This run uses the IHP SG13G2 PDK with a modified .lib file. The gates' delay, capacitance and power values were changed, so the results differ from those of the original IHP SG13G2. The other PDK files (.lef, .gds, wire RC) are unchanged.

==> config.mk <==
export PLATFORM = ihp-sg13g2
export DESIGN_NAME = lsu_ctrl
export DESIGN_NICKNAME = d
export VERILOG_FILES = /design/src/rtl/lsu_ctrl.sv
export SDC_FILE = /design/constraint.sdc
export NUM_CORES = 1
export LEC_CHECK = 0
export ABC_AREA = 1
export BUFFER_PORTS_ARGS = -buffer_cell sg13g2_buf_1
export CORE_ASPECT_RATIO = 2
export CORE_MARGIN = 22
export CORE_UTILIZATION = 35
export CTS_CLUSTER_DIAMETER = 100
export CTS_CLUSTER_SIZE = 6
export DETAILED_ROUTE_END_ITERATION = 16
export LIB_FILES = /design/modified/sg13g2_stdcell_typ_1p20V_25C.lib
export SYNTH_ARGS = -nofsm -noshare
export SYNTH_HDL_FRONTEND = slang
export SYNTH_SLANG_ARGS = --single-unit
==> constraint.sdc <==
create_clock -name clk -period 2.09 [get_ports clk]
set_input_delay 0.209 -clock clk [delete_from_list [all_inputs] [get_ports clk]]
set_output_delay 0.209 -clock clk [all_outputs]
set_load 0.005 [all_outputs]
==> src/rtl/lsu_ctrl.sv <==
// Load/store unit for the RV32I single-cycle core: drives a req/ack data-memory port from the
// ALU effective address, lane-replicates stores, extends loads and stalls the core until done.
module lsu_ctrl #(
    parameter int TIMEOUT = 16
) (
    input  logic        clk,
    input  logic        rst,
    input  logic        lsu_valid,
    input  logic        mem_read,
    input  logic        mem_write,
    input  logic [2:0]  funct3,
    input  logic [31:0] addr,
    input  logic [31:0] store_data,
    output logic        lsu_stall,
    output logic [31:0] load_data,
    output logic        lsu_done,
    output logic        lsu_misalign,
    output logic        lsu_err,
    output logic        dmem_req,
    output logic        dmem_we,
    output logic [31:0] dmem_addr,
    output logic [3:0]  dmem_be,
    output logic [31:0] dmem_wdata,
    input  logic [31:0] dmem_rdata,
    input  logic        dmem_ack
);

    localparam int CW = $clog2(TIMEOUT + 1);
    localparam logic [CW-1:0] CNT_LAST = CW'(TIMEOUT - 1);
    localparam logic [CW-1:0] CNT_ONE  = CW'(1);

    typedef enum logic [1:0] {
        ST_IDLE = 2'd0,
        ST_REQ  = 2'd1,
        ST_DONE = 2'd2
    } state_t;

    function automatic logic [3:0] calc_be(input logic [2:0] f3, input logic [1:0] off);
        logic [3:0] be;
        case (f3[1:0])
            2'b00:   be = 4'b0001 << off;
            2'b01:   be = off[1] ? 4'b1100 : 4'b0011;
            default: be = 4'b1111;
        endcase
        return be;
    endfunction

    function automatic logic [31:0] calc_wdata(input logic [2:0] f3, input logic [31:0] sd);
        logic [31:0] wd;
        case (f3[1:0])
            2'b00:   wd = {4{sd[7:0]}};
            2'b01:   wd = {2{sd[15:0]}};
            default: wd = sd;
        endcase
        return wd;
    endfunction

    function automatic logic [31:0] load_ext(input logic [2:0] f3, input logic [1:0] off,
                                             input logic [31:0] rdata);
        logic [31:0] lane;
        logic [31:0] res;
        lane = rdata >> {off, 3'b000};
        case (f3)
            3'b000:  res = {{24{lane[7]}}, lane[7:0]};
            3'b001:  res = {{16{lane[15]}}, lane[15:0]};
            3'b100:  res = {24'h000000, lane[7:0]};
            3'b101:  res = {16'h0000, lane[15:0]};
            default: res = lane;
        endcase
        return res;
    endfunction

    state_t        state_q;
    logic [CW-1:0] cnt_q;
    logic          err_q;
    logic [2:0]    f3_q;
    logic [1:0]    off_q;

    logic start;
    logic illegal;
    logic misalign;
    logic go;

    // Decode legality and alignment of the instruction presented in IDLE.
    always_comb begin
        start    = lsu_valid & (mem_read | mem_write);
        illegal  = 1'b0;
        misalign = 1'b0;
        if (mem_read & mem_write) begin
            illegal = 1'b1;
        end else if (mem_read) begin
            illegal = (funct3 == 3'b011) | (funct3 == 3'b110) | (funct3 == 3'b111);
        end else begin
            illegal = (funct3[2] == 1'b1) | (funct3[1:0] == 2'b11);
        end
        if (!illegal) begin
            case (funct3[1:0])
                2'b01:   misalign = addr[0];
                2'b10:   misalign = (addr[1:0] != 2'b00);
                default: misalign = 1'b0;
            endcase
        end else begin
            misalign = 1'b0;
        end
        go = start & ~illegal & ~misalign;
    end

    // Status outputs; the early stall and decode pulses must be visible in the issuing cycle.
    always_comb begin
        lsu_stall    = ((state_q == ST_IDLE) & go) | (state_q == ST_REQ);
        lsu_done     = (state_q == ST_DONE);
        lsu_misalign = (state_q == ST_IDLE) & start & ~illegal & misalign;
        lsu_err      = ((state_q == ST_IDLE) & start & illegal) | ((state_q == ST_DONE) & err_q);
    end

    // Access FSM with the registered memory port and load result.
    always_ff @(posedge clk or posedge rst) begin
        if (rst) begin
            state_q    <= ST_IDLE;
            cnt_q      <= '0;
            err_q      <= 1'b0;
            f3_q       <= 3'b000;
            off_q      <= 2'b00;
            dmem_req   <= 1'b0;
            dmem_we    <= 1'b0;
            dmem_addr  <= 32'h0000_0000;
            dmem_be    <= 4'b0000;
            dmem_wdata <= 32'h0000_0000;
            load_data  <= 32'h0000_0000;
        end else begin
            case (state_q)
                ST_IDLE: begin
                    err_q <= 1'b0;
                    if (go) begin
                        state_q    <= ST_REQ;
                        cnt_q      <= '0;
                        f3_q       <= funct3;
                        off_q      <= addr[1:0];
                        dmem_req   <= 1'b1;
                        dmem_we    <= mem_write;
                        dmem_addr  <= {addr[31:2], 2'b00};
                        dmem_be    <= calc_be(funct3, addr[1:0]);
                        dmem_wdata <= calc_wdata(funct3, store_data);
                    end else begin
                        state_q <= ST_IDLE;
                    end
                end
                ST_REQ: begin
                    // An ack in the expiry cycle still counts as a normal completion.
                    if (dmem_ack) begin
                        load_data <= load_ext(f3_q, off_q, dmem_rdata);
                        dmem_req  <= 1'b0;
                        dmem_we   <= 1'b0;
                        err_q     <= 1'b0;
                        state_q   <= ST_DONE;
                    end else if (cnt_q == CNT_LAST) begin
                        load_data <= 32'h0000_0000;
                        dmem_req  <= 1'b0;
                        dmem_we   <= 1'b0;
                        err_q     <= 1'b1;
                        state_q   <= ST_DONE;
                    end else begin
                        cnt_q <= cnt_q + CNT_ONE;
                    end
                end
                ST_DONE: begin
                    err_q   <= 1'b0;
                    state_q <= ST_IDLE;
                end
                default: begin
                    state_q  <= ST_IDLE;
                    dmem_req <= 1'b0;
                    dmem_we  <= 1'b0;
                end
            endcase
        end
    end

endmodule

==> ihp-sg13g2_excerpts/config.mk <==
# Some lines of ihp-sg13g2/config.mk
# A value set with ?= is a default, which the design's own settings replace.
export DONT_USE_CELLS += \
sg13g2_lgcp_1 \
sg13g2_sighold \
sg13g2_slgcp_1 \
sg13g2_dfrbp_2
export CORE_MARGIN ?= 17.5
export PLACE_DENSITY ?= 0.65
export MIN_ROUTING_LAYER    ?= Metal2
export MAX_ROUTING_LAYER    ?= Metal5
==> ihp-sg13g2_excerpts/tech.lef <==
# Some lines of ihp-sg13g2/lef/sg13g2_tech.lef
LAYER Metal2
  TYPE ROUTING ;
  DIRECTION VERTICAL ;
  PITCH 0.48 ;
  WIDTH 0.20 ;
END Metal2
LAYER Metal3
  TYPE ROUTING ;
  DIRECTION HORIZONTAL ;
  PITCH 0.42 ;
  WIDTH 0.20 ;
END Metal3
LAYER Metal4
  TYPE ROUTING ;
  DIRECTION VERTICAL ;
  PITCH 0.48 ;
  WIDTH 0.20 ;
END Metal4
LAYER Metal5
  TYPE ROUTING ;
  DIRECTION HORIZONTAL ;
  PITCH 0.42 ;
  WIDTH 0.20 ;
END Metal5
# Some lines of ihp-sg13g2/lef/sg13g2_stdcell.lef
SITE CoreSite
  CLASS CORE ;
  SIZE 0.48 BY 3.78 ;
END CoreSite
==> ihp-sg13g2_excerpts/setRC.tcl <==
# Some lines of ihp-sg13g2/setRC.tcl
# Resistance in kohm and capacitance in pF, per um of wire. Final timing uses extracted values instead.
set_layer_rc -layer Metal2 -resistance 2.53519E-03 -capacitance 1.69121E-04
set_layer_rc -layer Metal3 -resistance 1.54329E-03 -capacitance 1.82832E-04
set_layer_rc -layer Metal4 -resistance 6.31424E-04 -capacitance 1.66454E-04
set_layer_rc -layer Metal5 -resistance 6.84051E-04 -capacitance 8.57431E-05
set_wire_rc -signal -resistance 2.07259E-03 -capacitance 1.73072E-04
set_wire_rc -clock -resistance 2.48603E-03 -capacitance 1.44812E-04
==> ihp-sg13g2_excerpts/modified/cells.lib <==
/* modified .lib (not the original values) */
/* Excerpt of the modified library that the flow read. Cells: for some kinds of gate, the type with
   the most total area after synthesis (run 1). Some cells of the worst setup path after layout (run
   1) are included. Some of that path's arcs have their delay table, with only the index points near
   the path's slews and loads. Where several tables fit an arc's edges, the slowest sets its delay;
   tables that set no delay on this path are left out. The other tables are samples, cut to their
   first index points. Other cells, attributes and tables are omitted. */
/* /design/modified/sg13g2_stdcell_typ_1p20V_25C.lib (modified) */
library (sg13g2_stdcell_typ_1p20V_25C) {
  delay_model : table_lookup;
  capacitive_load_unit (1,pf);
  leakage_power_unit : "1pW";
  time_unit : "1ns";
  voltage_unit : "1V";
  input_threshold_pct_fall : 50;
  input_threshold_pct_rise : 50;
  nom_voltage : 1.2;
  output_threshold_pct_fall : 50;
  output_threshold_pct_rise : 50;
  slew_lower_threshold_pct_fall : 20;
  slew_lower_threshold_pct_rise : 20;
  slew_upper_threshold_pct_fall : 80;
  slew_upper_threshold_pct_rise : 80;
  power_lut_template (POWER_7x7ds1) {
    variable_1 : input_transition_time;
    variable_2 : total_output_net_capacitance;
  }
  lu_table_template (TIMING_DELAY_7x7ds1) {
    variable_1 : input_net_transition;
    variable_2 : total_output_net_capacitance;
  }
  power_lut_template (passive_POWER_7x1ds1) {
    variable_1 : input_transition_time;
  }
  cell (sg13g2_a21oi_1) {
    area : 9.072;
    cell_leakage_power : 107.608;
    pin (Y) {
      direction : "output";
      function : "!((A1*A2)+B1)";
      timing () {
        related_pin : "A1";
        timing_sense : negative_unate;
        timing_type : combinational;
        cell_rise (TIMING_DELAY_7x7ds1) {
          index_1 ("0.0186, 0.0966, 0.174");
          index_2 ("0.001, 0.0234");
          values ( \
            "0.041281, 0.157259", \
            "0.0639301, 0.185823", \
            "0.0763282, 0.209838" \
          );
        }
      }
    }
    pin (A1) {
      direction : "input";
      capacitance : 0.00322489;
    }
    pin (A2) {
      direction : "input";
      capacitance : 0.00326295;
    }
    pin (B1) {
      direction : "input";
      capacitance : 0.00307977;
    }
  }
  cell (sg13g2_and2_1) {
    area : 9.072;
    cell_leakage_power : 166.508;
    pin (X) {
      direction : "output";
      function : "(A*B)";
      timing () {
        related_pin : "A";
        timing_sense : positive_unate;
        timing_type : combinational;
        cell_rise (TIMING_DELAY_7x7ds1) {
          index_1 ("0.0186, 0.0966");
          index_2 ("0.001, 0.0234, 0.039");
          values ( \
            "0.0450823, 0.0918558, 0.121574", \
            "0.0669713, 0.114407, 0.144073" \
          );
        }
      }
    }
    pin (A) {
      direction : "input";
      capacitance : 0.00266969;
    }
    pin (B) {
      direction : "input";
      capacitance : 0.00266293;
    }
  }
  cell (sg13g2_buf_1) {
    area : 7.2576;
    pin (X) {
      direction : "output";
      function : "A";
      timing () {
        related_pin : "A";
        timing_sense : positive_unate;
        timing_type : combinational;
        cell_rise (TIMING_DELAY_7x7ds1) {
          index_1 ("0.0186, 0.0966, 0.174, 0.3294, 0.6408");
          index_2 ("0.0234, 0.039");
          values ( \
            "0.0749548, 0.103279", \
            "0.0969982, 0.125369", \
            "0.111006, 0.139323", \
            "0.131758, 0.160021", \
            "0.161855, 0.189876" \
          );
        }
      }
    }
    pin (A) {
      direction : "input";
      capacitance : 0.00251236;
    }
  }
  cell (sg13g2_buf_8) {
    area : 23.5872;
    cell_leakage_power : 886.643;
    pin (X) {
      direction : "output";
      function : "A";
    }
    pin (A) {
      direction : "input";
      capacitance : 0.00950802;
    }
  }
  cell (sg13g2_dfrbpq_1) {
    area : 48.9888;
    cell_leakage_power : 622.83;
    pin (Q) {
      direction : "output";
      function : "IQ";
      timing () {
        related_pin : "CLK";
        timing_sense : non_unate;
        timing_type : rising_edge;
        cell_fall (TIMING_DELAY_7x7ds1) {
          index_1 ("0.0186, 0.0966");
          index_2 ("0.001, 0.0234");
          values ( \
            "0.107999, 0.146383", \
            "0.134326, 0.172797" \
          );
        }
      }
    }
    pin (CLK) {
      direction : "input";
      capacitance : 0.00384986;
      internal_power () {
        rise_power (passive_POWER_7x1ds1) {
          index_1 ("0.0186, 0.0966");
          values ( \
            "0.00706995, 0.00682272" \
          );
        }
      }
    }
    pin (D) {
      direction : "input";
      capacitance : 0.00197327;
    }
    pin (RESET_B) {
      direction : "input";
      capacitance : 0.00707046;
    }
    ff (IQ,IQN) {
      clear : "RESET_B'";
      clocked_on : "CLK";
      next_state : "D";
    }
  }
  cell (sg13g2_inv_1) {
    area : 5.4432;
    cell_leakage_power : 65.5233;
    pin (Y) {
      direction : "output";
      function : "!(A)";
    }
    pin (A) {
      direction : "input";
      capacitance : 0.00272408;
    }
  }
  cell (sg13g2_inv_2) {
    area : 7.2576;
    pin (Y) {
      direction : "output";
      function : "!(A)";
      timing () {
        related_pin : "A";
        timing_sense : negative_unate;
        timing_type : combinational;
        cell_rise (TIMING_DELAY_7x7ds1) {
          index_1 ("0.0186, 0.0966");
          index_2 ("0.001, 0.0468");
          values ( \
            "0.0135902, 0.0640696", \
            "0.0255843, 0.0963042" \
          );
        }
      }
    }
    pin (A) {
      direction : "input";
      capacitance : 0.00539114;
    }
  }
  cell (sg13g2_nand2_1) {
    area : 7.2576;
    cell_leakage_power : 132.43;
    pin (Y) {
      direction : "output";
      function : "!(A*B)";
      timing () {
        related_pin : "A";
        timing_sense : negative_unate;
        timing_type : combinational;
        cell_fall (TIMING_DELAY_7x7ds1) {
          index_1 ("0.0186, 0.0966, 0.174");
          index_2 ("0.001, 0.0234");
          values ( \
            "0.0250239, 0.103038", \
            "0.0439329, 0.137447", \
            "0.0545913, 0.166994" \
          );
        }
      }
      internal_power () {
        related_pin : "B";
        rise_power (POWER_7x7ds1) {
          index_1 ("0.0186, 0.0966");
          index_2 ("0.001, 0.0234, 0.039");
          values ( \
            "0.00101662, 0.00109351, 0.00108065", \
            "0.000937114, 0.00102257, 0.00102527" \
          );
        }
      }
    }
    pin (A) {
      direction : "input";
      capacitance : 0.00346312;
    }
    pin (B) {
      direction : "input";
      capacitance : 0.00357374;
    }
  }
  cell (sg13g2_nand2b_2) {
    area : 14.5152;
    pin (Y) {
      direction : "output";
      function : "!(!A_N*B)";
      timing () {
        related_pin : "A_N";
        timing_sense : positive_unate;
        timing_type : combinational;
        cell_fall (TIMING_DELAY_7x7ds1) {
          index_1 ("0.0186, 0.0966");
          index_2 ("0.001, 0.0468");
          values ( \
            "0.0698973, 0.156233", \
            "0.101581, 0.188104" \
          );
        }
      }
    }
    pin (A_N) {
      direction : "input";
      capacitance : 0.00263962;
    }
    pin (B) {
      direction : "input";
      capacitance : 0.00673879;
    }
  }
  cell (sg13g2_nor2_1) {
    area : 7.2576;
    cell_leakage_power : 97.8497;
    pin (Y) {
      direction : "output";
      function : "!(A+B)";
    }
    pin (A) {
      direction : "input";
      capacitance : 0.00276702;
    }
    pin (B) {
      direction : "input";
      capacitance : 0.00265634;
    }
  }
  cell (sg13g2_nor2_2) {
    area : 10.8864;
    pin (Y) {
      direction : "output";
      function : "!(A+B)";
      timing () {
        related_pin : "B";
        timing_sense : negative_unate;
        timing_type : combinational;
        cell_rise (TIMING_DELAY_7x7ds1) {
          index_1 ("0.0186, 0.0966");
          index_2 ("0.0234, 0.039, 0.0648, 0.108");
          values ( \
            "0.0844196, 0.123229, 0.186797, 0.292896", \
            "0.113256, 0.152936, 0.21695, 0.32335" \
          );
        }
      }
    }
    pin (A) {
      direction : "input";
      capacitance : 0.00528102;
    }
    pin (B) {
      direction : "input";
      capacitance : 0.00509993;
    }
  }
  cell (sg13g2_o21ai_1) {
    area : 9.072;
    cell_leakage_power : 154.501;
    pin (Y) {
      direction : "output";
      function : "!((A1+A2)*B1)";
      timing () {
        related_pin : "B1";
        timing_sense : negative_unate;
        timing_type : combinational;
        when : "(!A1 * A2)";
        cell_rise (TIMING_DELAY_7x7ds1) {
          index_1 ("0.0186, 0.0966");
          index_2 ("0.001, 0.0234");
          values ( \
            "0.01861, 0.0737427", \
            "0.0354943, 0.104552" \
          );
        }
      }
      internal_power () {
        related_pin : "B1";
        rise_power (POWER_7x7ds1) {
          index_1 ("0.0186, 0.0966");
          index_2 ("0.001, 0.0234, 0.039");
          values ( \
            "0.00134639, 0.00175468, 0.00174862", \
            "0.00122446, 0.00156704, 0.00159802" \
          );
        }
      }
    }
    pin (A1) {
      direction : "input";
      capacitance : 0.00384357;
    }
    pin (A2) {
      direction : "input";
      capacitance : 0.00380828;
    }
    pin (B1) {
      direction : "input";
      capacitance : 0.00365898;
    }
  }
  cell (sg13g2_tielo) {
    area : 7.2576;
    cell_leakage_power : 73.467;
    pin (L_LO) {
      direction : "output";
      function : "0";
    }
  }
  cell (sg13g2_xnor2_1) {
    area : 14.5152;
    cell_leakage_power : 259.04;
    pin (Y) {
      direction : "output";
      function : "!(A^B)";
      timing () {
        related_pin : "A";
        timing_sense : non_unate;
        timing_type : combinational;
        cell_rise (TIMING_DELAY_7x7ds1) {
          index_1 ("0.0186, 0.0966, 0.174");
          index_2 ("0.001, 0.0234");
          values ( \
            "0.0397092, 0.136083", \
            "0.0598146, 0.159566", \
            "0.0723045, 0.179848" \
          );
        }
      }
    }
    pin (A) {
      direction : "input";
      capacitance : 0.00713967;
    }
    pin (B) {
      direction : "input";
      capacitance : 0.00646215;
    }
  }
}
Results with the modified .lib:
# After elaboration in Yosys (flattened, before gate mapping)
# Index checks and enable logic that the tools add are counted.
# W data, S select, Z words.
# op_classes
addsub,1
n_eq_ne,16
shifts,2
mux,27
bitwise,19
n_reduce_logical,13
# op_table
operator,count
$pmux W32 S4,1
$mux W32,2
$pmux W32 S2,1
$shr A32 B5 Y32,1
$mux W5,3
$eq A3 B3 Y1 const B,4
$and A1 B1 Y1,10
$mux W1,10
$pmux W5 S2,1
$pmux W4 S2,1
$reduce_bool A2 Y1,4
$eq A2 B2 Y1 const B,3
$ne A2 B2 Y1 const B,3
$or A1 B1 Y1,6
$pmux W1 S3,2
$reduce_and A2 Y1,3
$add A5 B1 Y5 const B,1
$eq A5 B4 Y1 const B,1
$eq A2 B1 Y1 const B,2
$logic_not A2 Y1,2
$mux W2,2
$mux W4,1
$pmux W1 S2,2
$pmux W2 S2,1
other kinds (9),11
# totals
regBits,113
inputBits,105
output_inout_bits,106
word_cells,89

# Depth between registers and ports, before layout
# Gate-level depths: netlist (run 1).
# depth
ltp_word,10
depth_mapped,11
depth_no_buf,10

# Least setup slack after synthesis (run 1)
# Ideal clock, no wire load.
# synth_timing
path_type,input to register
from,input port funct3[0]
to,register dmem_wdata[16]
setup_ns,0.086
arrival_time_ns,0.734
required_ns,2.004
setup_slack_ns,1.270
stages,7
n_path_buf,3
path_cell_list,buf_8 -> o21ai_1 -> nor2b_2 -> nand3_1 -> buf_4 -> buf_8 -> o21ai_1
# synth_between
elab_chain_len,9
elab_cells_between_ends,20
classes_between,eq/ne (6); mux (5); bitwise (7); reduce/logical (2)
# synth_lines
item,line_no,rtl
start: declaration,11,"input logic [2:0] funct3,"
$eq A3 B2 Y1 / $eq A3 B3 Y1 (equally long branches),92,illegal = (funct3 == 3'b011) | (funct3 == 3'b110) | (funct3 == 3'b111);
$or A1 B1 Y1 (2 in a row),92,
$mux W1,91,end else if (mem_read) begin
$mux W1,89,if (mem_read & mem_write) begin
$not A1 Y1 / $mux W1 (equally long branches),"105, 96",
$and A1 B1 Y1 / $not A1 Y1 (equally long branches),105,go = start & ~illegal & ~misalign;
$and A1 B1 Y1,105,
$reduce_and A2 Y1 (no line),-,
end signal: assignment,143,"dmem_wdata <= calc_wdata(funct3, store_data);"
end: declaration,23,"output logic [31:0] dmem_wdata,"
# Several ways; a longest one is shown, not always the timed one.
# A chain may end at the register's enable or synchronous reset.

# Worst setup path after layout (run 1)
# layout_timing
from,register state_q[1]
to,register dmem_wdata[2]
# layout_between
elab_chain_len,2
# layout_lines
item,line_no,rtl
start: declaration,73,state_t state_q;
start signal: assignment,119,state_q <= ST_IDLE;
start signal: assignment,135,state_q <= ST_REQ;
start signal: assignment,145,state_q <= ST_IDLE;
$logic_not A2 Y1,131,case (state_q)
$reduce_and A2 Y1 (no line),-,
# No other way between the ends.

# Use of the excerpt's cells after synthesis (run 1)
# synth_cell_usage
lib_cell,count,area_um2
dfrbpq_1,113,5535.7
nand2_1,167,1212.0
o21ai_1,132,1197.5
inv_1,88,479.0
buf_8,15,353.8
a21oi_1,27,244.9
nor2_1,14,101.6
and2_1,11,99.8
buf_1,12,87.1
nor2_2,6,65.3
inv_2,5,36.3
nand2b_2,2,29.0
xnor2_1,1,14.5
tielo,1,7.3
other types (13),144,1622.1
total,738,11086.0

# Cell delays on the worst setup path of the routed design (run 1)
# Extracted parasitics: loads include the wires, and delays are computed at the effective capacitance, not at the whole load.
# layout_path_start
path_type,register to register
launch_clk_at_ns,0.2325
# layout_path_arcs
lib_cell,pins,edges,wire_delay_in_ns,input_transition_ns,load_pF,arc_delay_ns
dfrbpq_1,CLK -> Q,rise -> fall,0.0000,0.0163,0.0191,0.1378
inv_2,A -> Y,fall -> rise,0.0005,0.0465,0.0159,0.0366
nand2_1,A -> Y,rise -> fall,0.0001,0.0326,0.0039,0.0387
nor2_1,B -> Y,fall -> rise,0.0000,0.0297,0.0156,0.1073
nand2_1,A -> Y,rise -> fall,0.0002,0.1217,0.0092,0.0836
nand2b_2,A_N -> Y,fall -> fall,0.0001,0.0645,0.0097,0.1050
nor2_2,B -> Y,fall -> rise,0.0001,0.0436,0.0594,0.1813
buf_1,A -> X,rise -> rise,0.0012,0.2177,0.0261,0.1216
buf_1,A -> X,rise -> rise,0.0003,0.0738,0.0356,0.1124
buf_1,A -> X,rise -> rise,0.0005,0.0978,0.0367,0.1212
nand2_1,A -> Y,rise -> fall,0.0003,0.1008,0.0043,0.0584
o21ai_1,B1 -> Y,fall -> rise,0.0000,0.0415,0.0037,0.0308
# layout_capture
arrival_time_ns,1.3708
required_ns,2.2348
setup_slack_ns,0.8640

Results with the modified .lib:
==> impl_metrics.ini, run 1 <==
[run_status]
status = finished with violations
failed_checks = fanout limit

[synth]
yosysSeqAreaShare = 0.499
synth.area.top_cells = dfrbpq_1 50%, nand2_1 11%, o21ai_1 11%
synth-simple-area-share = 0.230
ys_warn_count = 1
yosys-top-cells-count = 167 x nand2_1, 132 x o21ai_1, 113 x dfrbpq_1
synth_compound_area_frac = 0.146
synth_comb_area_leader = simple AND/OR/NAND/NOR gates
synthCells = 738
synth-seq-cells = 113
synthMostInstantiatedCell = nand2_1
synth_ff_type = dfrbpq_1
syn_area_mm2 = 0.0111
synth.mux.area_fraction = 0
synth_xor_area_frac = 0.00131
yosysTopAreaCell = dfrbpq_1
yosysTopAreaCellShare = 0.499
ys_types = 27
syn_area_per_cell_um2 = 15.0

[route]
vias_per_cell = 5.41
metal3_length_um = 12400
finalWirelength_um = 27500
first_pass_iters = 4
drt_iter0_markers = 325
vias = 5627
wl_metal4_um = 1150
route.detailed.drc = 0
wl_metal2_um = 14000
postRouteAntennaNets = 0
wl_per_cell_um = 26.4

[floorplan]
start_util = 0.353
die-width_um = 170
fp.dieH_um = 296
io_pins = 211
design.die.area_mm2 = 0.0502
tapCellCount = 0
std_cell_rows = 66
core_area_mm2 = 0.0314

[sta]
fin_crit_ns = 1.23
max_clock_freq_mhz = 816
hold_viol = 0
fin_skew_ns = 0.00350
setup_viol = 0
drv_fanout = 1
post-route-period-util = 0.587
rsz0062_at_grt = false
tightest_slew_ns = 0.277
setup_tns_ns = 0
fin_ws_ns = 0.864
relSlewSlack = 0.890
hold_ws_ns = 0.0912
slew_viol_final = 0

[global_routing]
grt_pass1_wl_um = 41000
track_usage = 0.0746
grt_max_degree = 17
grt.overflow.total = 0
first_global_vias = 5707
antenna_found_initial = 0

[setup_path]
required_ns = 2.23
cp-end-kind = flop
cp-startpoint = state_q[1]
path_buf_inv = 4
slowest_delay_ns = 0.18
crit_path_top_delay_cell = nor2_2
crit_chain = inv_2 -> nand2_1 -> nor2_1 -> nand2_1 -> nand2b_2 -> nor2_2 -> buf_1 -> buf_1 -> buf_1 -> nand2_1 -> o21ai_1
rrSetupSlack_ns = 0.86
crit_arrival_ns = 1.37
critPathTopFamily = simple AND/OR/NAND/NOR gates
r2r-start = state_q[1]
crit_path_max_fanout = 8
path_class = reg -> reg
start_kind = flop

[pwr]
ir_drop_mv = 8.06
power_density_mw_per_mm2 = 514
leakage_nw = 1480

[clock_tree]
clk_pin_slew_ns = 0.02
cts_resized = 0
cts_max_path_buffers = 3
ctsHoldBuffers = 0
numCtsBuffers = 49
cts_num_sinks = 113
cts_tree = built
cts_setup_buffers = 0
clock_latency_ns = 0.23
cts_htree_levels = 5
cts_root_buf = buf_8

[place]
place.gp.congestion = 0.572
post-place-ws_ns = 0.795
port_buffers = 208
dp_hpwl_um = 22900

[final_layout]
final_layout_size_suffix_gt1_frac = 0.123
nets = 1132
area_growth_pct = 27.3
fin_util = 0.450
diodes = 0

[min_path]
hold_class = in -> reg
hp-start = addr[31]

[flow_run]
max_cap_viol_count = 0
[flip-flops by register name, indices dropped and copies added (netlist names)]
name,count
dmem_addr,30
off_q,2
load_data,32
err_q,1
dmem_we,1
cnt_q,5
f3_q,3
dmem_be,4
dmem_req,1
dmem_wdata,32
state_q,2
[final cells by class]
cell class,instances,area [um^2]
Fill cell,1962,17300
Multi-Input combinational cell,479,4180
Inverter,97,584
Sequential cell,113,5540
Clock buffer,64,1720
Timing Repair Buffer,285,2070
Tie cell,2,14.5
[cells by family (layout without fill, tap and decap cells)]
group / count (synthesis) / count (layout)
compound gates: 173 / 173
xor+xnor: 1 / 1
buf+inv: 145 / 446
flops: 113 / 113
other cells: 1 / 2
simple gates: 305 / 305
[cells in the final DEF, fill, tap and decap left out, types with 14 or more instances in the layout]
cell type / synthesis / layout
nand2_1: 167 / 167
dfrbpq_1: 113 / 113
buf_1: 12 / 284
inv_1: 88 / 87
buf_16: 3 / 16
a21o_1: 14 / 14
nand3_1: 39 / 39
buf_4: 6 / 15
nor2_1: 14 / 14
o21ai_1: 132 / 132
nand2b_1: 16 / 16
buf_8: 15 / 33
a21oi_1: 27 / 27
nand2_2: 42 / 42
[metrics by stage]
step	cells	area, um^2	power [mW]
6_report	1040	14100	7.26
5_1_grt	1040	14100	7.74
4_1_cts	1040	14100	7.36
3_5_place_dp	976	12400	4.63
3_3_place_gp	976	12400	4.61
2_1_floorplan	739	11100	3.85
[report_power, final]
group          total [mW]  internal [mW]  switching [mW]
Clock                2.69           1.64            1.05
Combinational        1.66          0.512            1.15
Sequential           2.91           2.59           0.321
Total                7.26           4.74            2.52
[tightest hold or removal path: stages]
cell     delay, ns
buf_1         0.03
nand2_1       0.03
o21ai_1       0.03
[routing by layer]
metal | track usage | vias up | part of all wire
Metal1 | - | 3029 | -
Metal2 | 0.189 | 2480 | 0.51
Metal3 | 0.117 | 118 | 0.45
Metal4 | 0.000441 | 0 | 0.042
Metal5 | 0 | - | 0
[path summary, 6_finish.rpt]
check | depth (start not counted) | end
max in group asynchronous | 5 | load_data[23]
min in group asynchronous | 2 | dmem_addr[4]
hold reg to reg | 2 | load_data[5]
setup reg to reg | 11 | dmem_wdata[2]
setup / recovery | 11 | dmem_wdata[2]
hold / removal | 3 | dmem_addr[31]
Power figures use the tool's default switching activity.
==> run 2: changes to the inputs <==
clock period = 1.2 ns   (was 2.09 ns; I/O delays follow)
Results with the modified .lib:
==> run 2 against run 1 <==
The run still ends with fanout limit unresolved. Critical path depth shrank 2. Sequential share of layout area decreased by 1.7 points. Sequential power is 73% higher. Power grew 75%. Worst hold slack worse by 0.064 ns. Non-clock buffer count rose by 41. Via count is 3.5% higher. Register-to-register slack worse by 0.65 ns. Largest power group unchanged.
==> impl_metrics.ini, run 2 (synthesis results as in run 1) <==
[floorplan]
design.die.area_mm2 = 0.0502
core_area_mm2 = 0.0314
die-width_um = 170
tapCellCount = 0
start_util = 0.353
io_pins = 211
fp.dieH_um = 296
std_cell_rows = 66

[pwr]
power.total_mw = 12.7
ir_drop_mv = 12.2
power_density_mw_per_mm2 = 858
leakage_nw = 1450

[run_status]
failed_checks = fanout limit
status = finished with violations

[global_routing]
first_global_vias = 6013
grt_pass1_wl_um = 41900
grt_max_degree = 17
track_usage = 0.0758
antenna_found_initial = 0
grt.overflow.total = 0

[setup_path]
path_buf_inv = 4
cp-end-kind = flop
r2r_cells = 9
start_kind = flop
critPathTopFamily = buffers and inverters
crit_cells = 9
crit_chain = buf_1 -> buf_1 -> buf_1 -> buf_1 -> nand2_1 -> o21ai_1 -> o21ai_1 -> a21o_1 -> o21ai_1
slowest_delay_ns = 0.17
crit_path_max_fanout = 8
path_class = reg -> reg
path_common_cell = buf_1
crit_arrival_ns = 1.13
crit_path_top_delay_cell = dfrbpq_1
required_ns = 1.35

[sta]
fin_ws_ns = 0.217
setup_tns_ns = 0
max_clock_freq_mhz = 1020
tightest_slew_ns = 0.228
fin_crit_ns = 0.983
setup_viol = 0
relSlewSlack = 0.909
hold_ws_ns = 0.0275
fin_skew_ns = 0.0110
hold_viol = 0
rsz0062_at_grt = false
drv_fanout = 1
slew_viol_final = 0
post-route-period-util = 0.819

[clock_tree]
clock_latency_ns = 0.24
cts_num_sinks = 113
cts_htree_levels = 5
clk_pin_slew_ns = 0.02
cts_max_path_buffers = 3
cts_root_buf = buf_8
numCtsBuffers = 49
cts_tree = built
cts_setup_buffers = 0

[flow_run]
max_cap_viol_count = 0

[final_layout]
fin_area_mm2 = 0.0148
area_growth_pct = 33.2
nets = 1173
diodes = 0
fin_util = 0.471
final_layout_size_suffix_gt1_frac = 0.132
final_cell_mix = 279 x buf_1, 167 x nand2_1, 132 x o21ai_1
largestRegisters = dmem_wdata (32), load_data (32), dmem_addr (30)
final_common_cell = buf_1
fin_cells = 1081

[route]
postRouteAntennaNets = 0
first_pass_iters = 4
vias = 5823
wl_per_cell_um = 26.0
drt_iter0_markers = 280
route.detailed.drc = 0
finalWirelength_um = 28100
vias_per_cell = 5.39

[min_path]
holdPathStages = 3
hold_class = in -> reg

[place]
dp_hpwl_um = 22800
port_buffers = 208
place_inst = 986
post-place-ws_ns = 0.197
placed_cell_area_mm2 = 0.0125
place.gp.congestion = 0.570
run 2: routing by layer:
metal / track usage / vias up / wire length, um
Metal1: - / 3089 / -
Metal2: 0.188 / 2612 / 14400
Metal3: 0.122 / 122 / 12900
Metal4: 0.000264 / 0 / 891
Metal5: 0 / - / 0
run 2: final timing paths:
kind / start / end / slack, ns
worst max-delay path: off_q[0] / load_data[4] / 0.22
worst min-delay path: store_data[1] / dmem_wdata[1] / 0.03
worst max register to register: off_q[0] / load_data[4] / 0.22
worst min register to register: load_data[6] / load_data[6] / 0.20
max in group asynchronous: rst / f3_q[1] / 0.79
min in group asynchronous: rst / dmem_addr[8] / 0.06
run 2: worst register-to-register path, stage delays in order, from the launching register on:
cell and delay [ns]:
dfrbpq_1 0.17, buf_1 0.11, buf_1 0.10, buf_1 0.10, buf_1 0.11, nand2_1 0.06
o21ai_1 0.04, o21ai_1 0.05, a21o_1 0.10, o21ai_1 0.05
run 2: repair_timing:
action	4_1_cts	5_1_grt
resized for setup	0	0
hold buffers	31	0
hold endpoints to repair	31	0
run 2: final cells by class:
type | instances | area, um^2
multi-input combinational | 479 | 4180
timing repair buffer | 326 | 2730
inverter | 97 | 588
clock buffer | 64 | 1720
fill | 1880 | 16600
tie | 2 | 14.5
sequential | 113 | 5540
run 2: report_power, final:
part | internal [mW] | total [mW] | switching, mW
registers | 4.51 | 5.04 | 0.528
clock network | 2.85 | 4.69 | 1.84
logic | 0.947 | 2.94 | 2.00
==> run 3: changes to the inputs <==
clock period = 0.9 ns   (was 1.2 ns; I/O delays follow)
Results with the modified .lib:
==> run 3 against run 2 <==
The flow still finishes with violations (fanout limit). Final area increased by 4.0%. Global-route usage barely moved. Clock skew shrank 0.0053 ns. Non-clock buffer count increased by 30. Die area unchanged. Worst hold slack got worse by 0.0091 ns. Routed wire length is 1.8% higher. Critical endpoint is now load_data[1]. Largest power group unchanged.
==> impl_metrics.ini, run 3 (synthesis results as in run 1) <==
[sta]
hold_viol = 0
fin_skew_ns = 0.00566
rsz0062_at_grt = false
tightest_slew_ns = 0.187
relSlewSlack = 0.925
fin_crit_ns = 0.836
post-route-period-util = 0.929
setup_tns_ns = 0
fin_ws_ns = 0.0642
slew_viol_final = 0
max_clock_freq_mhz = 1200
drv_fanout = 1
setup_viol = 0

[global_routing]
grt.overflow.total = 0
grt_max_degree = 17
track_usage = 0.0761
antenna_found_initial = 0
first_global_vias = 5950
grt_pass1_wl_um = 42200

[flow_run]
max_cap_viol_count = 0

[route]
wl_metal2_um = 15000
wl_per_cell_um = 25.8
metal3_length_um = 12900
wl_metal4_um = 722
vias_per_cell = 5.38
drt_iter0_markers = 342
finalWirelength_um = 28600
postRouteAntennaNets = 0
vias = 5978
first_pass_iters = 4
route.detailed.drc = 0
top_layer = Metal5

[pwr]
ir_drop_mv = 61.5
leakage_nw = 1420
power_density_mw_per_mm2 = 1110
power.total_mw = 17.1

[setup_path]
path_class = reg -> reg
crit_arrival_ns = 0.98
cp-end-kind = flop
start_kind = flop
required_ns = 1.05
rrSetupSlack_ns = 0.06
crit_path_max_fanout = 7

[final_layout]
final_layout_size_suffix_gt1_frac = 0.178
area_growth_pct = 38.6
nets = 1203
fin_cells = 1111
largestRegisters = dmem_wdata (32), load_data (32), dmem_addr (30)
final_common_cell = buf_1
final_cell_mix = 260 x buf_1, 159 x nand2_1, 132 x o21ai_1
nFillCells = 1870
diodes = 0
fin_util = 0.490

[place]
place.gp.congestion = 0.565
dp_hpwl_um = 23000
port_buffers = 208
post-place-ws_ns = -0.0254
place_inst = 1005

[clock_tree]
cts_num_sinks = 113
cts_tree = built
cts_max_path_buffers = 3
clk_pin_slew_ns = 0.02
cts_root_buf = buf_8
clock_latency_ns = 0.24
cts_htree_levels = 5
numCtsBuffers = 49

[floorplan]
start_util = 0.353
fp.dieH_um = 296
die-width_um = 170
design.die.area_mm2 = 0.0502
std_cell_rows = 66
tapCellCount = 0
core_area_mm2 = 0.0314
io_pins = 211

[run_status]
status = finished with violations
failed_checks = fanout limit

[min_path]
hold_class = in -> reg
## run 3: cell count changes in the layout (fill, tap and decap cells not counted), moves of 3 or more
cell           before  now
dfrbpq_1          113  110
dfrbpq_2            0    3
buf_1             279  260
buf_2              12   39
nand2_1           167  159
buf_8              36   45
nand2_2            42   50
dlygate4sd3_1      31   38
buf_4              16   21
## run 3: routing by layer
metal | vias up | GRT usage
Metal2 | 2708 | 0.195
Metal4 | 2 | 0
Metal5 | - | 0
Metal1 | 3151 | -
Metal3 | 117 | 0.117
## run 3: worst max-delay path, cell delays in order (launching register included)
cell and delay, ns:
dfrbpq_1 0.14, nand3_1 0.11, nor2b_2 0.08, nand2_2 0.06
nand2b_2 0.05, inv_4 0.03, nor2_2 0.05, buf_8 0.06
inv_16 0.02, buf_1 0.08, o21ai_1 0.07
## run 3: report_power, final
| group | switching (mW) | internal [mW] | total, mW |
|---|---|---|---|
| clock | 2.44 | 3.80 | 6.24 |
| sequential | 0.723 | 6.02 | 6.74 |
| combinational | 2.74 | 1.37 | 4.11 |
| total | 5.90 | 11.2 | 17.1 |
## run 3: repair_timing
item | CTS | global route
setup endpoints to repair | 1 | 52
hold buffers | 37 | 1
setup buffers | 0 | 4
endpoints found under the hold margin | 37 | 1
pin swaps | 0 | 4
gates resized for setup | 1 | 27
## run 3: area by class of cell
class / count / area (um^2) / area share
clock buffer: 64 / 1720 / 0.112
inverter: 97 / 591 / 0.0385
multi-input combinational: 479 / 4220 / 0.275
sequential: 113 / 5540 / 0.361
tie: 2 / 14.5 / 0.000945
timing repair buffer: 356 / 3280 / 0.213
## run 3: path summary, 6_finish.rpt
path | cells after the start | end | start
worst max-delay path | 10 | load_data[1] | cnt_q[1]
worst min-delay path | 3 | off_q[0] | addr[0]
worst max register to register | 10 | load_data[1] | cnt_q[1]
worst min register to register | 2 | dmem_addr[7] | dmem_addr[7]
max in group asynchronous | 4 | dmem_addr[12] | rst
min in group asynchronous | 2 | load_data[7] | rst
## run 3: per-stage QoR
stage          cell area [um^2]  hold WS, ns
2_1_floorplan             11100        0.164
3_3_place_gp              12900        0.199
3_5_place_dp              12900        0.200
4_1_cts                   15200     0.000617
5_1_grt                   15400      0.00168
6_report                  15400       0.0185
